### src/rtl/comm_pkg.sv
// Shared Hamming(7,4) transmit definitions: code width, encoder and FSM state type.
// TX_PARITY_EN appends an overall even-parity bit (extended Hamming / SECDED).
package comm_pkg;

`ifdef TX_PARITY_EN
    localparam int unsigned CODE_W = 8;
`else
    localparam int unsigned CODE_W = 7;
`endif

    typedef enum logic [1:0] {
        StIdle,
        StStart,
        StData,
        StStop
    } tx_state_e;

    // Returned MSB first in line order: p1 p2 d1 p3 d2 d3 d4 [p_all]
    function automatic logic [CODE_W-1:0] hamming74(input logic [3:0] nib);
        logic [6:0] c;
        c = {nib[3] ^ nib[2] ^ nib[0],
             nib[3] ^ nib[1] ^ nib[0],
             nib[3],
             nib[2] ^ nib[1] ^ nib[0],
             nib[2],
             nib[1],
             nib[0]};
`ifdef TX_PARITY_EN
        return {c, ^c};
`else
        return c;
`endif
    endfunction

endpackage

### src/rtl/nibble_fifo.sv
// Nibble FIFO with registered occupancy count and first-word-fall-through read data.
// DEPTH must be a power of two so the pointers wrap naturally.
module nibble_fifo #(
    parameter int unsigned DEPTH = 8
) (
    input  logic       clk,
    input  logic       reset,
    input  logic       i_wr_en,
    input  logic [3:0] i_wr_data,
    input  logic       i_rd_en,
    output logic [3:0] o_rd_data,
    output logic       o_full,
    output logic       o_empty
);
    localparam int unsigned PTR_W = $clog2(DEPTH);
    localparam int unsigned CNT_W = PTR_W + 1;

    logic [3:0]       r_mem [DEPTH];
    logic [PTR_W-1:0] r_wr_ptr;
    logic [PTR_W-1:0] r_rd_ptr;
    logic [CNT_W-1:0] r_count;
    logic             w_do_wr;
    logic             w_do_rd;

    assign o_full    = (r_count == CNT_W'(DEPTH));
    assign o_empty   = (r_count == '0);
    assign o_rd_data = r_mem[r_rd_ptr];
    assign w_do_wr   = i_wr_en & ~o_full;
    assign w_do_rd   = i_rd_en & ~o_empty;

    always_ff @(posedge clk) begin
        if (w_do_wr) begin
            r_mem[r_wr_ptr] <= i_wr_data;
        end
    end

    always_ff @(posedge clk) begin
        if (reset) begin
            r_wr_ptr <= '0;
            r_rd_ptr <= '0;
            r_count  <= '0;
        end else begin
            if (w_do_wr) begin
                r_wr_ptr <= r_wr_ptr + PTR_W'(1);
            end
            if (w_do_rd) begin
                r_rd_ptr <= r_rd_ptr + PTR_W'(1);
            end
            case ({w_do_wr, w_do_rd})
                2'b10:   r_count <= r_count + CNT_W'(1);
                2'b01:   r_count <= r_count - CNT_W'(1);
                default: r_count <= r_count;
            endcase
        end
    end

endmodule

### src/rtl/hamming_tx.sv
// Buffers nibbles and sends each as a Hamming(7,4) codeword in a start/code/stop serial frame.
// Define TX_PARITY_EN for an 8-bit SECDED codeword and a 10-bit frame.
module hamming_tx
    import comm_pkg::*;
#(
    parameter int unsigned CLKS_PER_BIT = 16,
    parameter int unsigned FIFO_DEPTH   = 8
) (
    input  logic       clk,
    input  logic       reset,
    input  logic [3:0] i_nib_in,
    input  logic       i_nib_valid,
    output logic       o_nib_ready,
    output logic       o_tx_out,
    output logic       o_busy,
    output logic [7:0] o_drop_cnt
);
    localparam int unsigned CNT_W = $clog2(CLKS_PER_BIT);
    localparam int unsigned BIT_W = $clog2(CODE_W);
    localparam logic [CNT_W-1:0] CNT_LAST = CNT_W'(CLKS_PER_BIT - 1);
    localparam logic [BIT_W-1:0] BIT_LAST = BIT_W'(CODE_W - 1);

    tx_state_e         r_state;
    logic [CNT_W-1:0]  r_clk_cnt;
    logic [BIT_W-1:0]  r_bit_cnt;
    logic [CODE_W-1:0] r_shreg;
    logic              r_tx;
    logic              r_busy;
    logic [7:0]        r_drop_cnt;

    logic              w_full;
    logic              w_empty;
    logic [3:0]        w_rd_data;
    logic              w_wr_en;
    logic              w_rd_en;
    logic              w_bit_done;
    logic              w_line;
    logic [CODE_W-1:0] w_code;

    assign w_wr_en    = i_nib_valid & ~w_full;
    assign w_bit_done = (r_clk_cnt == CNT_LAST);
    assign w_code     = hamming74(w_rd_data);
    // Pop only where the FSM latches a new codeword: from IDLE or at the end of STOP.
    assign w_rd_en    = ~w_empty & ((r_state == StIdle) | ((r_state == StStop) & w_bit_done));

    nibble_fifo #(
        .DEPTH (FIFO_DEPTH)
    ) u_fifo (
        .clk       (clk),
        .reset     (reset),
        .i_wr_en   (w_wr_en),
        .i_wr_data (i_nib_in),
        .i_rd_en   (w_rd_en),
        .o_rd_data (w_rd_data),
        .o_full    (w_full),
        .o_empty   (w_empty)
    );

    always_comb begin
        w_line = 1'b1;
        case (r_state)
            StStart: w_line = 1'b0;
            StData:  w_line = r_shreg[CODE_W-1];
            default: w_line = 1'b1;
        endcase
    end

    always_ff @(posedge clk) begin
        if (reset) begin
            r_state    <= StIdle;
            r_clk_cnt  <= '0;
            r_bit_cnt  <= '0;
            r_shreg    <= '0;
            r_tx       <= 1'b1;
            r_busy     <= 1'b0;
            r_drop_cnt <= '0;
        end else begin
            r_tx   <= w_line;
            r_busy <= (r_state != StIdle);
            if (i_nib_valid && w_full && (r_drop_cnt != 8'hFF)) begin
                r_drop_cnt <= r_drop_cnt + 8'd1;
            end
            case (r_state)
                StIdle: begin
                    r_clk_cnt <= '0;
                    if (!w_empty) begin
                        r_shreg <= w_code;
                        r_state <= StStart;
                    end
                end
                StStart: begin
                    if (w_bit_done) begin
                        r_clk_cnt <= '0;
                        r_bit_cnt <= '0;
                        r_state   <= StData;
                    end else begin
                        r_clk_cnt <= r_clk_cnt + CNT_W'(1);
                    end
                end
                StData: begin
                    if (w_bit_done) begin
                        r_clk_cnt <= '0;
                        r_shreg   <= {r_shreg[CODE_W-2:0], 1'b0};
                        if (r_bit_cnt == BIT_LAST) begin
                            r_state <= StStop;
                        end else begin
                            r_bit_cnt <= r_bit_cnt + BIT_W'(1);
                        end
                    end else begin
                        r_clk_cnt <= r_clk_cnt + CNT_W'(1);
                    end
                end
                StStop: begin
                    if (w_bit_done) begin
                        r_clk_cnt <= '0;
                        if (!w_empty) begin
                            r_shreg <= w_code;
                            r_state <= StStart;
                        end else begin
                            r_state <= StIdle;
                        end
                    end else begin
                        r_clk_cnt <= r_clk_cnt + CNT_W'(1);
                    end
                end
                default: r_state <= StIdle;
            endcase
        end
    end

    assign o_nib_ready = ~w_full;
    assign o_tx_out    = r_tx;
    assign o_busy      = r_busy;
    assign o_drop_cnt  = r_drop_cnt;

endmodule
### config.mk
export PLATFORM = asap7
export DESIGN_NAME = hamming_tx
export DESIGN_NICKNAME = d
export VERILOG_FILES = /design/src/rtl/comm_pkg.sv /design/src/rtl/nibble_fifo.sv /design/src/rtl/hamming_tx.sv
export SDC_FILE = /design/constraint.sdc
export NUM_CORES = 1
export LEC_CHECK = 0
export BUFFER_PORTS_ARGS = -buffer_cell BUFx2_ASAP7_75t_R
export CAP_MARGIN = 15
export CORE_UTILIZATION = 35
export CORNER = WC
export CTS_CLUSTER_SIZE = 10
export DETAILED_ROUTE_END_ITERATION = 16
export PLACE_DENSITY = 0.55
export SYNTH_ARGS = -nofsm -noshare
export SYNTH_HDL_FRONTEND = slang
export SYNTH_SLANG_ARGS = --single-unit
### constraint.sdc
# times in ps, capacitances in fF
create_clock -name clk -period 580 [get_ports clk]
set_input_delay 145 -clock clk [delete_from_list [all_inputs] [get_ports clk]]
set_output_delay 145 -clock clk [all_outputs]
set_load 1 [all_outputs]
==> metrics, run 1 <==
M2 layer usage reported by global route 12.8%; vias in the first global route 2,778; vias after detailed routing 3,035; unique cell type count in the Yosys netlist 30; largest net degree at the start of global routing 25; max-cap violations 0; Worst R2R Setup Slack 95 ps; GRT overflow 0; FF+latch area 20.7 µm²; DIE AREA 193 µm²; worst hold path depth 1; Post-CTS Resized 0; endpoint class of the critical path register; TritonCTS clock tree done; vias per std cell 6.22; CP Max Fanout 5; M4 Track Usage GR 2.09%; Max-Slew Margin vs Limit 41.5%; CTS Sinks 71; final hold violation count 0; outcome completed; Worst Reg2Reg Path Length in Cells 9; core area 137 µm²; Global Route Usage Sum 5.45%; register area share after synthesis 41.8%; Post-Route WL 809 µm; Ant. Diodes 0; Worst-Margin Slew 187 ps; Most Crowded Layer GR M2; crit path max-delay cell type DFFHQNx1; Fill cells 666; Area growth syn-to-layout 9.13%; drt first pass iters 4; Max Clk Rate 2.06 GHz; cell count after synthesis 385; period utilization 83.5%; CP Launch Type register; Post-Syn Area 49.5 µm²; top-count cell post-synth DFFHQNx1; cell taking the most area after synthesis DFFHQNx1; RR Endpoint u_fifo.r_count[2]; CP required 654 ps; Hold EP r_shreg[1]; post-synthesis register bit count 71; Yosys warnings 1; M3 Usage GRT 10.0%; fin. max-slew vios 0; pwr/cell area 9220 nW/µm²; RSZ-0062 raised after global routing false; antenna-violating nets left 0; Detailed Route Iter0 Violations 67; first-pass GRT wire length 1320 µm; Pleak 609 nW; Crit Path Category reg -> reg; share of cells above drive strength 1 28.6%; Die Y 13.9 µm; CTS clk-pin slew, worst paths 34 ps; Hold Buf Count CTS 0; latest clock arrival within the worst-skew pair 92 ps; GPL Wtd Cong 0.510; Post-synth top flop DFFHQNx1; Worst VDD drop 0.00234 V; clk buf depth 2; min Tclk post-route 485 ps; WL/cell 1.66 µm; FP Rows 43; post-synthesis net count 393; top cell type's share of synthesized area 41.8%; final clock skew 6.42 ps; crit-path max cell delay 106 ps; DP Worst Slack 93.3 ps; Worst path most repeated cell AND2x2; CP arrival 558 ps; CTS Buf Count 9; Fin Setup TNS 0 ps; Top Ports 18; Post-DP HPWL 581 µm; setup ws final 95.4 ps; ys async rst share 0%; worst hold path type reg -> reg; setup violators final 0; post-CTS setup buffer count 0; PortBufs 17; synth top area cells DFFHQNx1 42%, NAND2x1 8.3%, AO21x1 5.1%, OA211x2 4.7%, NOR2x1 4.6%; chip width 13.9 µm; reg2reg start u_fifo.r_count[1]; hold path start r_shreg[1]; # DRC 0; fin nets 405; Multi-input gate area 24.9 µm²; CTS Root Cell BUFx4; starting density of the core 36.0%; CP Cell Sequence AND3x1, AND2x2, AOI21x1, AND2x2, FAx1, AND3x1, AO21x1, XNOR2x1, AND2x2; Mean Syn Cell Area 0.129 µm²; Post-synth top cells 71 x DFFHQNx1, 47 x NAND2x1, 43 x INVx1, 29 x AO21x1, 26 x NOR2x1; htree depth 3
worst max-delay path by stage:
stage               slack, ps         startpoint           endpoint
finish                     95  u_fifo.r_count[1]  u_fifo.r_count[2]
global route               73  u_fifo.r_count[1]  u_fifo.r_count[2]
CTS                        92  u_fifo.r_count[1]  u_fifo.r_count[2]
detailed placement         93  u_fifo.r_count[1]  u_fifo.r_count[2]
global placement          100  u_fifo.r_count[1]  u_fifo.r_count[2]
floorplan                  46       r_clk_cnt[0]  u_fifo.r_count[2]
layer usage:
layer | share of wire (%) | routed length (µm)
M7 | 0 | 0
M6 | 0 | 0
M5 | 2.1 | 17
M4 | 5.3 | 43
M3 | 47 | 377
M2 | 46 | 371
kinds of logic (layout without fill, tap and decap cells):
family,count (synthesis),after routing,synth area share (%)
DFF,71,71,41.8
adders and majority gates,1,1,0.412
xor gates and xnor gates,14,14,4.60
AOI/OAI and AO/OA,87,87,19.1
and+or+nand+nor,145,145,26.3
buffers and inverters,67,84,7.78
registers in the layout, summed over array words and instances, names as in the netlist, 2 cells and up, named ones only:
name	flops
o_drop_cnt	8
u_fifo.r_rd_ptr	3
r_clk_cnt	4
u_fifo.r_wr_ptr	3
r_bit_cnt	3
u_fifo.r_mem	32
u_fifo.r_count	4
r_state	2
r_shreg	7
layout make-up:
cell class | instances | area share, %
sequential | 71 | 38.3
multi-input combinational | 247 | 46.2
tap | 86 | 4.64
inverter | 43 | 3.48
timing repair buffer | 25 | 3.40
clock buffer | 16 | 3.97
layout by cell type (no fill, tap or decap), types with 9 or more instances in the layout:
cell type and count:
DFFHQNx1 71, NAND2x1 47, INVx1 43, AO21x1 29
NOR2x1 26, BUFx2 26, OR3x1 20, OA211x2 20
AND3x1 17, OA21x2 17, AND2x2 16, BUFx4 9
critical path: cells and delay by family, from the launching register on:
family / cells / cell delay [ps]
simple gates: 5 / 238
xor+xnor: 1 / 34
flops: 1 / 106
fa+ha+maj: 1 / 43
compound gates: 2 / 47
metrics by stage:
stage | instance area (µm²) | hold WS, ps | util, % | std cells | power, W
after floorplan | 49.5 | 81.1 | - | 385 | 0.000395
after global placement | 51.9 | 83.6 | 37.8 | 472 | 0.000410
after detailed placement | 51.9 | 84.1 | 37.8 | 472 | 0.000410
after CTS | 54.0 | 85.3 | 39.3 | 488 | 0.000502
after global routing | 54.0 | 91.0 | 39.3 | 488 | 0.000519
final | 54.0 | 84.8 | 39.3 | 488 | 0.000498
where the power goes:
| group | switching, W | internal (W) | leakage, nW |
|---|---|---|---|
| registers | 0.0000298 | 0.000172 | 206 |
| logic | 0.0000849 | 0.000117 | 363 |
| clock network | 0.0000396 | 0.0000540 | 38.9 |
| total | 0.000154 | 0.000343 | 609 |
Note: power is estimated with default switching activity, not from simulation.
==> run 2, diff against run 1 <==
--- a/config.mk
+++ b/config.mk
@@ -5,13 +5,14 @@
 export SDC_FILE = /design/constraint.sdc
 export NUM_CORES = 1
 export LEC_CHECK = 0
+export ABC_AREA = 1
 export BUFFER_PORTS_ARGS = -buffer_cell BUFx2_ASAP7_75t_R
 export CAP_MARGIN = 15
 export CORE_UTILIZATION = 35
 export CORNER = WC
 export CTS_CLUSTER_SIZE = 10
 export DETAILED_ROUTE_END_ITERATION = 16
-export PLACE_DENSITY = 0.55
+export PLACE_DENSITY = 0.56
 export SYNTH_ARGS = -nofsm -noshare
 export SYNTH_HDL_FRONTEND = slang
 export SYNTH_SLANG_ARGS = --single-unit
==> constraint.sdc (replaced) <==
# times in ps, capacitances in fF
create_clock -name clk -period 445 [get_ports clk]
set_input_delay 111.25 -clock clk [delete_from_list [all_inputs] [get_ports clk]]
set_output_delay 111.25 -clock clk [all_outputs]
set_load 1 [all_outputs]
==> metrics, run 2 <==
Int Power 0.000444 W (was 0.000343 W); FF+latch area 20.7 µm² (about the same); worst hold path depth 2 (was 1); synth top area cells DFFHQNx1 39%, NOR2x1 8.9%, AOI21x1 8.8%, AO21x1 7.1%, NAND2x1 7.1% (was DFFHQNx1 42%, NAND2x1 8.3%, AO21x1 5.1%, OA211x2 4.7%, NOR2x1 4.6%); vias per std cell 6.00 (was 6.22); Max-Slew Margin vs Limit 57.6% (was 41.5%); crit path max-delay cell type DFFHQNx1 (unchanged); Post-synth top flop DFFHQNx1 (unchanged); GPL Wtd Cong 0.527 (was 0.510); PortBufs 17 (unchanged); Worst Reg2Reg Path Length in Cells 12 (was 9); drt first pass iters 2 (was 4); Global Route Usage Sum 5.32% (was 5.45%); Final Cell Area 60.7 µm² (was 54.0 µm²); max-cap violations 0 (unchanged); Psw 0.000252 W (was 0.000154 W); final hold violation count 0 (unchanged); Area growth syn-to-layout 14.4% (was 9.13%); top cell type's share of synthesized area 39.1% (was 41.8%); post-synthesis register bit count 71 (unchanged); most frequent cells in the layout 70 x DFFHQNx1, 54 x NOR2x1, 47 x BUFx2 (was 71 x DFFHQNx1, 47 x NAND2x1, 43 x INVx1); setup ws final 7.86 ps (was 95.4 ps); DIE AREA 205 µm² (was 193 µm²); register area share after synthesis 39.1% (was 41.8%); Post-synth top cells 71 x DFFHQNx1, 54 x NOR2x1, 43 x AO21x1, 43 x NAND2x1 (was 71 x DFFHQNx1, 47 x NAND2x1, 43 x INVx1, 29 x AO21x1, 26 x NOR2x1); sequential power share 37.0% (was 40.6%); Post-Route WL 852 µm (was 809 µm); vias in the first global route 3,217 (was 2,778); endpoint class of the critical path register (unchanged); CP arrival 506 ps (was 558 ps); Largest register FFs 32 (unchanged); latest clock arrival within the worst-skew pair 93 ps (was 92 ps); # DRC 0 (unchanged); Max Clk Rate 2.29 GHz (was 2.06 GHz); Cells after DPL 538 (was 472); Fill cells 737 (was 666); crit-path max cell delay 105 ps (was 106 ps); M4 Track Usage GR 1.15% (was 2.09%); ys async rst share 0% (unchanged); Worst VDD drop 0.00248 V (was 0.00234 V); outcome completed (unchanged); reg2reg start r_state[1] (was u_fifo.r_count[1]); htree depth 3 (unchanged); Gate power share 44.6% (was 40.6%); unique cell type count in the Yosys netlist 33 (was 30); RR Endpoint u_fifo.r_count[2] (unchanged); period utilization 98.2% (was 83.5%); Hold Buf Count CTS 0 (unchanged); fin nets 471 (was 405); WL/cell 1.53 µm (was 1.66 µm); post-synthesis net count 426 (was 393); core area 149 µm² (was 137 µm²); first-pass GRT wire length 1440 µm (was 1320 µm); chip width 14.3 µm (was 13.9 µm); Clock power frac 18.4% (was 18.8%); CP required 514 ps (was 654 ps); TritonCTS clock tree done (unchanged); Post-Syn Area 53.0 µm² (was 49.5 µm²); Ant. Diodes 0 (unchanged); Mean Syn Cell Area 0.127 µm² (was 0.129 µm²); clk buf depth 2 (unchanged); Reg with most FFs u_fifo.r_mem (unchanged); share of cells above drive strength 1 28.0% (was 28.6%); Worst-Margin Slew 136 ps (was 187 ps); fin util 40.7% (was 39.3%); Pleak 714 nW (was 609 nW); largest net degree at the start of global routing 22 (was 25); CTS Buf Count 9 (unchanged); Worst path most repeated cell NAND2x2 (was AND2x2); Multi-input gate area 28.4 µm² (was 24.9 µm²); FP Rows 45 (was 43); antenna-violating nets left 0 (unchanged); Post-DP HPWL 640 µm (was 581 µm); pwr/cell area 11,500 nW/µm² (was 9220 nW/µm²); GRT overflow 0 (unchanged); vias after detailed routing 3,350 (was 3,035); Layout Cells excl Fill 558 (was 488); CP Max Fanout 4 (was 5); Most Crowded Layer GR M2 (unchanged); setup violators final 0 (unchanged); Top Ports 18 (unchanged); DP Worst Slack 7.39 ps (was 93.3 ps); fin. max-slew vios 0 (unchanged); dpl cell area 57.9 µm² (was 51.9 µm²); starting density of the core 35.6% (was 36.0%); hold path start i_nib_in[1] (was r_shreg[1]); commonest non-fill, non-tap cell in the layout DFFHQNx1 (unchanged); CP Launch Type register (unchanged); worst hold path type in -> reg (was reg -> reg); delay-heaviest family, CP simple AND/OR/NAND/NOR gates (unchanged); top-count cell post-synth DFFHQNx1 (unchanged); CTS Sinks 71 (unchanged); Worst R2R Setup Slack 8 ps (was 95 ps); final clock skew 8.70 ps (was 6.42 ps); CTS Root Cell BUFx4 (unchanged); Yosys warnings 1 (unchanged); Crit Path Category reg -> reg (unchanged); cell count after synthesis 418 (was 385); min Tclk post-route 437 ps (was 485 ps); Hold EP u_fifo.r_mem[2][1] (was r_shreg[1]); M2 layer usage reported by global route 12.3% (was 12.8%); Detailed Route Iter0 Violations 69 (was 67); Buf/Inv on CP 2 (was 0); Die Y 14.3 µm (was 13.9 µm); CTS clk-pin slew, worst paths 39 ps (was 34 ps); cell taking the most area after synthesis DFFHQNx1 (unchanged); RSZ-0062 raised after global routing true (was false); M3 Usage GRT 10.4% (was 10.0%); CP Cell Sequence INVx2, NAND2x2, NAND2x2, INVx2, AND2x4, NAND2x2, NOR2x2, FAx1, NAND2x1, OA21x2, AND2x4, NOR2x2 (was AND3x1, AND2x2, AOI21x1, AND2x2, FAx1, AND3x1, AO21x1, XNOR2x1, AND2x2); Switching Share 36.2% (was 31.0%)
run 2: cell count changes after synthesis, moves of 6 or more:
| cell | change |
|---|---|
| AND2x2 | -14 |
| AO21x1 | +14 |
| AOI21x1 | +36 |
| BUFx2 | -8 |
| INVx2 | +8 |
| NAND2x2 | +10 |
| NOR2x1 | +28 |
| NOR2x2 | +10 |
| OA211x2 | -19 |
| OAI21x1 | +13 |
| OR2x2 | -6 |
| OR3x1 | -14 |
| XNOR2x2 | -6 |
run 2: how the worst max path moves through the flow:
| stage | start | endpoint | cells after the start |
|---|---|---|---|
| floorplan | r_state[1] | u_fifo.r_count[2] | 12 |
| global placement | r_state[1] | u_fifo.r_count[2] | 12 |
| detailed placement | r_state[0] | u_fifo.r_count[0] | 12 |
| CTS | r_state[0] | u_fifo.r_count[2] | 12 |
| global route | r_state[1] | u_fifo.r_count[2] | 12 |
| finish | r_state[1] | u_fifo.r_count[2] | 12 |
run 2: power groups by stage:
stage          clock network (W)  registers, W  logic, W
2_1_floorplan                  0      0.000263  0.000265
3_3_place_gp                   0      0.000265  0.000305
3_5_place_dp                   0      0.000265  0.000306
4_1_cts                 0.000131      0.000259  0.000308
5_1_grt                 0.000135      0.000260  0.000330
6_report                0.000128      0.000258  0.000310
run 2: logic make-up after synthesis:
group / synth area share (%)
AOI/OAI and AO/OA: 25.2
and+or+nand+nor: 27.2
xor gates and xnor gates: 0.908
DFF: 39.1
buffers and inverters: 7.29
adders and majority gates: 0.385
run 2: final cells by class:
type / count / area share, %
flip-flops and latches: 71 / 34.2
clock buffers: 16 / 3.77
multi-input cells: 279 / 46.9
well taps: 90 / 4.33
inverters: 52 / 4.33
repair buffers: 50 / 6.51
run 2: per-layer routing:
layer,up-vias,routed length [µm]
M1,1435,-
M2,1812,387
M3,76,411
M4,27,30
M5,0,23
M6,0,0
M7,-,0
run 2: what timing repair did:
| item | in CTS | in global routing |
|---|---|---|
| gates resized for setup | 0 | 4 |
| setup endpoints to repair | 0 | 10 |
| setup buffers | 0 | 4 |
| endpoints found under the hold margin | 0 | 0 |
run 2: stage by stage:
stage          power, W  TNS, ps  hold WS, ps
2_1_floorplan  0.000528    -31.3         75.6
3_3_place_gp   0.000570        0         77.8
3_5_place_dp   0.000571        0         78.5
4_1_cts        0.000697        0         62.9
5_1_grt        0.000725    -21.2         58.6
6_report       0.000697        0         64.5
==> run 3, diff against run 2 <==
--- a/config.mk
+++ b/config.mk
@@ -5,14 +5,13 @@
 export SDC_FILE = /design/constraint.sdc
 export NUM_CORES = 1
 export LEC_CHECK = 0
-export ABC_AREA = 1
 export BUFFER_PORTS_ARGS = -buffer_cell BUFx2_ASAP7_75t_R
 export CAP_MARGIN = 15
 export CORE_UTILIZATION = 35
 export CORNER = WC
 export CTS_CLUSTER_SIZE = 10
 export DETAILED_ROUTE_END_ITERATION = 16
-export PLACE_DENSITY = 0.56
+export PLACE_DENSITY = 0.55
 export SYNTH_ARGS = -nofsm -noshare
 export SYNTH_HDL_FRONTEND = slang
 export SYNTH_SLANG_ARGS = --single-unit
==> constraint.sdc (replaced) <==
# times in ps, capacitances in fF
create_clock -name clk -period 540 [get_ports clk]
set_input_delay 135 -clock clk [delete_from_list [all_inputs] [get_ports clk]]
set_output_delay 135 -clock clk [all_outputs]
set_load 1 [all_outputs]
==> metrics, run 3 (synthesized netlist as in run 1, its figures left out) <==
PortBufs 17 (unchanged); CP Max Fanout 5 (was 4); pwr/cell area 9730 nW/µm² (was 11,500 nW/µm²); setup violators final 0 (unchanged); CP required 614 ps (was 514 ps); min Tclk post-route 487 ps (was 437 ps); Worst Reg2Reg Path Length in Cells 9 (was 12); Reg with most FFs u_fifo.r_mem (unchanged); latest clock arrival within the worst-skew pair 93 ps (about the same); antenna-violating nets left 0 (unchanged); Detailed Route Iter0 Violations 70 (was 69); CP Launch Type register (unchanged); DRT M2 WL 357 µm (was 387 µm); GPL Wtd Cong 0.505 (was 0.527); DIE AREA 193 µm² (was 205 µm²); CTS Sinks 71 (unchanged); Fin Setup TNS 0 ps (unchanged); worst hold path type reg -> reg (was in -> reg); period utilization 90.1% (was 98.2%); starting density of the core 36.0% (was 35.6%); Crit Path Category reg -> reg (unchanged); drt first pass iters 3 (was 2); outcome completed (unchanged); M4 routed WL 47 µm (was 30 µm); Post-CTS Resized 0 (unchanged); Max Clk Rate 2.06 GHz (was 2.29 GHz); CP Launch Point r_clk_cnt[1] (was r_state[1]); Post-Route WL 818 µm (was 852 µm); fin util 39.3% (was 40.7%); fin. max-slew vios 0 (unchanged); Final Cell Area 54.0 µm² (was 60.7 µm²); max-cap violations 0 (unchanged); Worst R2R Setup Slack 53 ps (was 8 ps); final hold violation count 0 (unchanged); dpl cell area 52.2 µm² (was 57.9 µm²); WL/cell 1.66 µm (was 1.53 µm); vias in the first global route 2,848 (was 3,217); Ant. Diodes 0 (unchanged); Worst setup endpoint u_fifo.r_count[2] (unchanged); first-pass GRT wire length 1330 µm (was 1440 µm); vias after detailed routing 3,107 (was 3,350); Pleak 606 nW (was 714 nW); Top Ports 18 (unchanged); share of cells above drive strength 1 29.3% (was 28.0%); CTS Root Cell BUFx4 (unchanged); wire length on M3 396 µm (was 411 µm); post-CTS setup buffer count 0 (unchanged); RSZ-0062 raised after global routing false (was true); GRT overflow 0 (unchanged); vias per std cell 6.32 (was 6.00); CTS Buf Count 9 (unchanged); Area growth syn-to-layout 9.10% (was 14.4%); fin nets 409 (was 471); endpoint class of the critical path register (unchanged); Worst-Margin Slew 174 ps (was 136 ps); Largest register FFs 32 (unchanged); chip width 13.9 µm (was 14.3 µm); Global Route Usage Sum 5.50% (was 5.32%); core area 137 µm² (was 149 µm²); CP arrival 561 ps (was 506 ps); Post-DP HPWL 594 µm (was 640 µm); Worst VDD drop 0.00239 V (was 0.00248 V); FP Rows 43 (was 45); RR Endpoint u_fifo.r_count[2] (unchanged); Die Y 13.9 µm (was 14.3 µm); largest net degree at the start of global routing 25 (was 22); htree depth 3 (unchanged); Hold Buf Count CTS 0 (unchanged); reg2reg start r_clk_cnt[1] (was r_state[1]); final clock skew 7.17 ps (was 8.70 ps); CTS clk-pin slew, worst paths 35 ps (was 39 ps); commonest non-fill, non-tap cell in the layout DFFHQNx1 (unchanged); Tot Pwr 0.000525 W (was 0.000697 W); clk buf depth 2 (unchanged); Max-Slew Margin vs Limit 45.8% (was 57.6%); TritonCTS clock tree done (unchanged); # DRC 0 (unchanged); Hold WS 84.1 ps (was 64.5 ps); most frequent cells in the layout 71 x DFFHQNx1, 47 x NAND2x1, 43 x INVx1 (was 70 x DFFHQNx1, 54 x NOR2x1, 47 x BUFx2)
[run 3: cell types whose count changed in the layout (fill, tap and decap cells not counted), sizes merged, moves of 8 or more]
cell   change
AND2      +12
NOR2      -38
XNOR2      +8
OAI21     -13
AO21      -15
BUF       -22
OR3       +14
AOI21     -36
INV        -8
OA211     +19
[run 3: where the power goes]
part | switching (W) | internal (W)
clock | 0.0000422 | 0.0000453
sequential | 0.0000297 | 0.000185
combinational | 0.0000947 | 0.000128
total | 0.000167 | 0.000358
[run 3: how the worst min path moves through the flow]
| stage | startpoint | end | slack, ps | depth (start not counted) |
|---|---|---|---|---|
| finish | r_shreg[1] | r_shreg[1] | 84 | 1 |
| global route | i_nib_in[2] | u_fifo.r_mem[4][2] | 85 | 2 |
| CTS | r_shreg[1] | r_shreg[1] | 85 | 1 |
| detailed placement | r_shreg[4] | r_shreg[4] | 85 | 1 |
| global placement | r_shreg[1] | r_shreg[1] | 84 | 1 |
| floorplan | r_shreg[1] | r_shreg[1] | 81 | 1 |
[run 3: metal layers]
metal / GRT usage [%] / vias up / part of all wire, %
M2: 12.0 / 1709 / 44
M7: 0 / - / 0
M4: 2.63 / 21 / 5.7
M6: 0 / 0 / 0
M5: 1.71 / 0 / 2.1
M1: - / 1301 / -
M3: 10.6 / 76 / 48
[run 3: through the flow]
step	worst slack, ps	instances
floorplan	5.50	385
global placement	59.9	476
detailed placement	55.2	476
CTS	51.7	492
global route	36.3	492
finish	53.4	492
[run 3: final cells by class]
type | instances | area [µm²]
Fill cell | 682 | 83.3
Clock buffer | 15 | 1.75
Tap cell | 86 | 2.51
Multi-Input combinational cell | 247 | 24.9
Sequential cell | 71 | 20.7
Timing Repair Buffer | 29 | 2.14
Inverter | 43 | 1.88
Clock inverter | 1 | 0.0729
[run 3: worst max-delay path, stage by stage, from the launching register on]
cell and delay, ps:
DFFHQNx1 102, OR4x1 67, OR3x1 59, AOI21x1 40
AND2x2 42, FAx1 33, NOR2x1 23, AO21x1 35
XNOR2x1 33, AND2x2 34
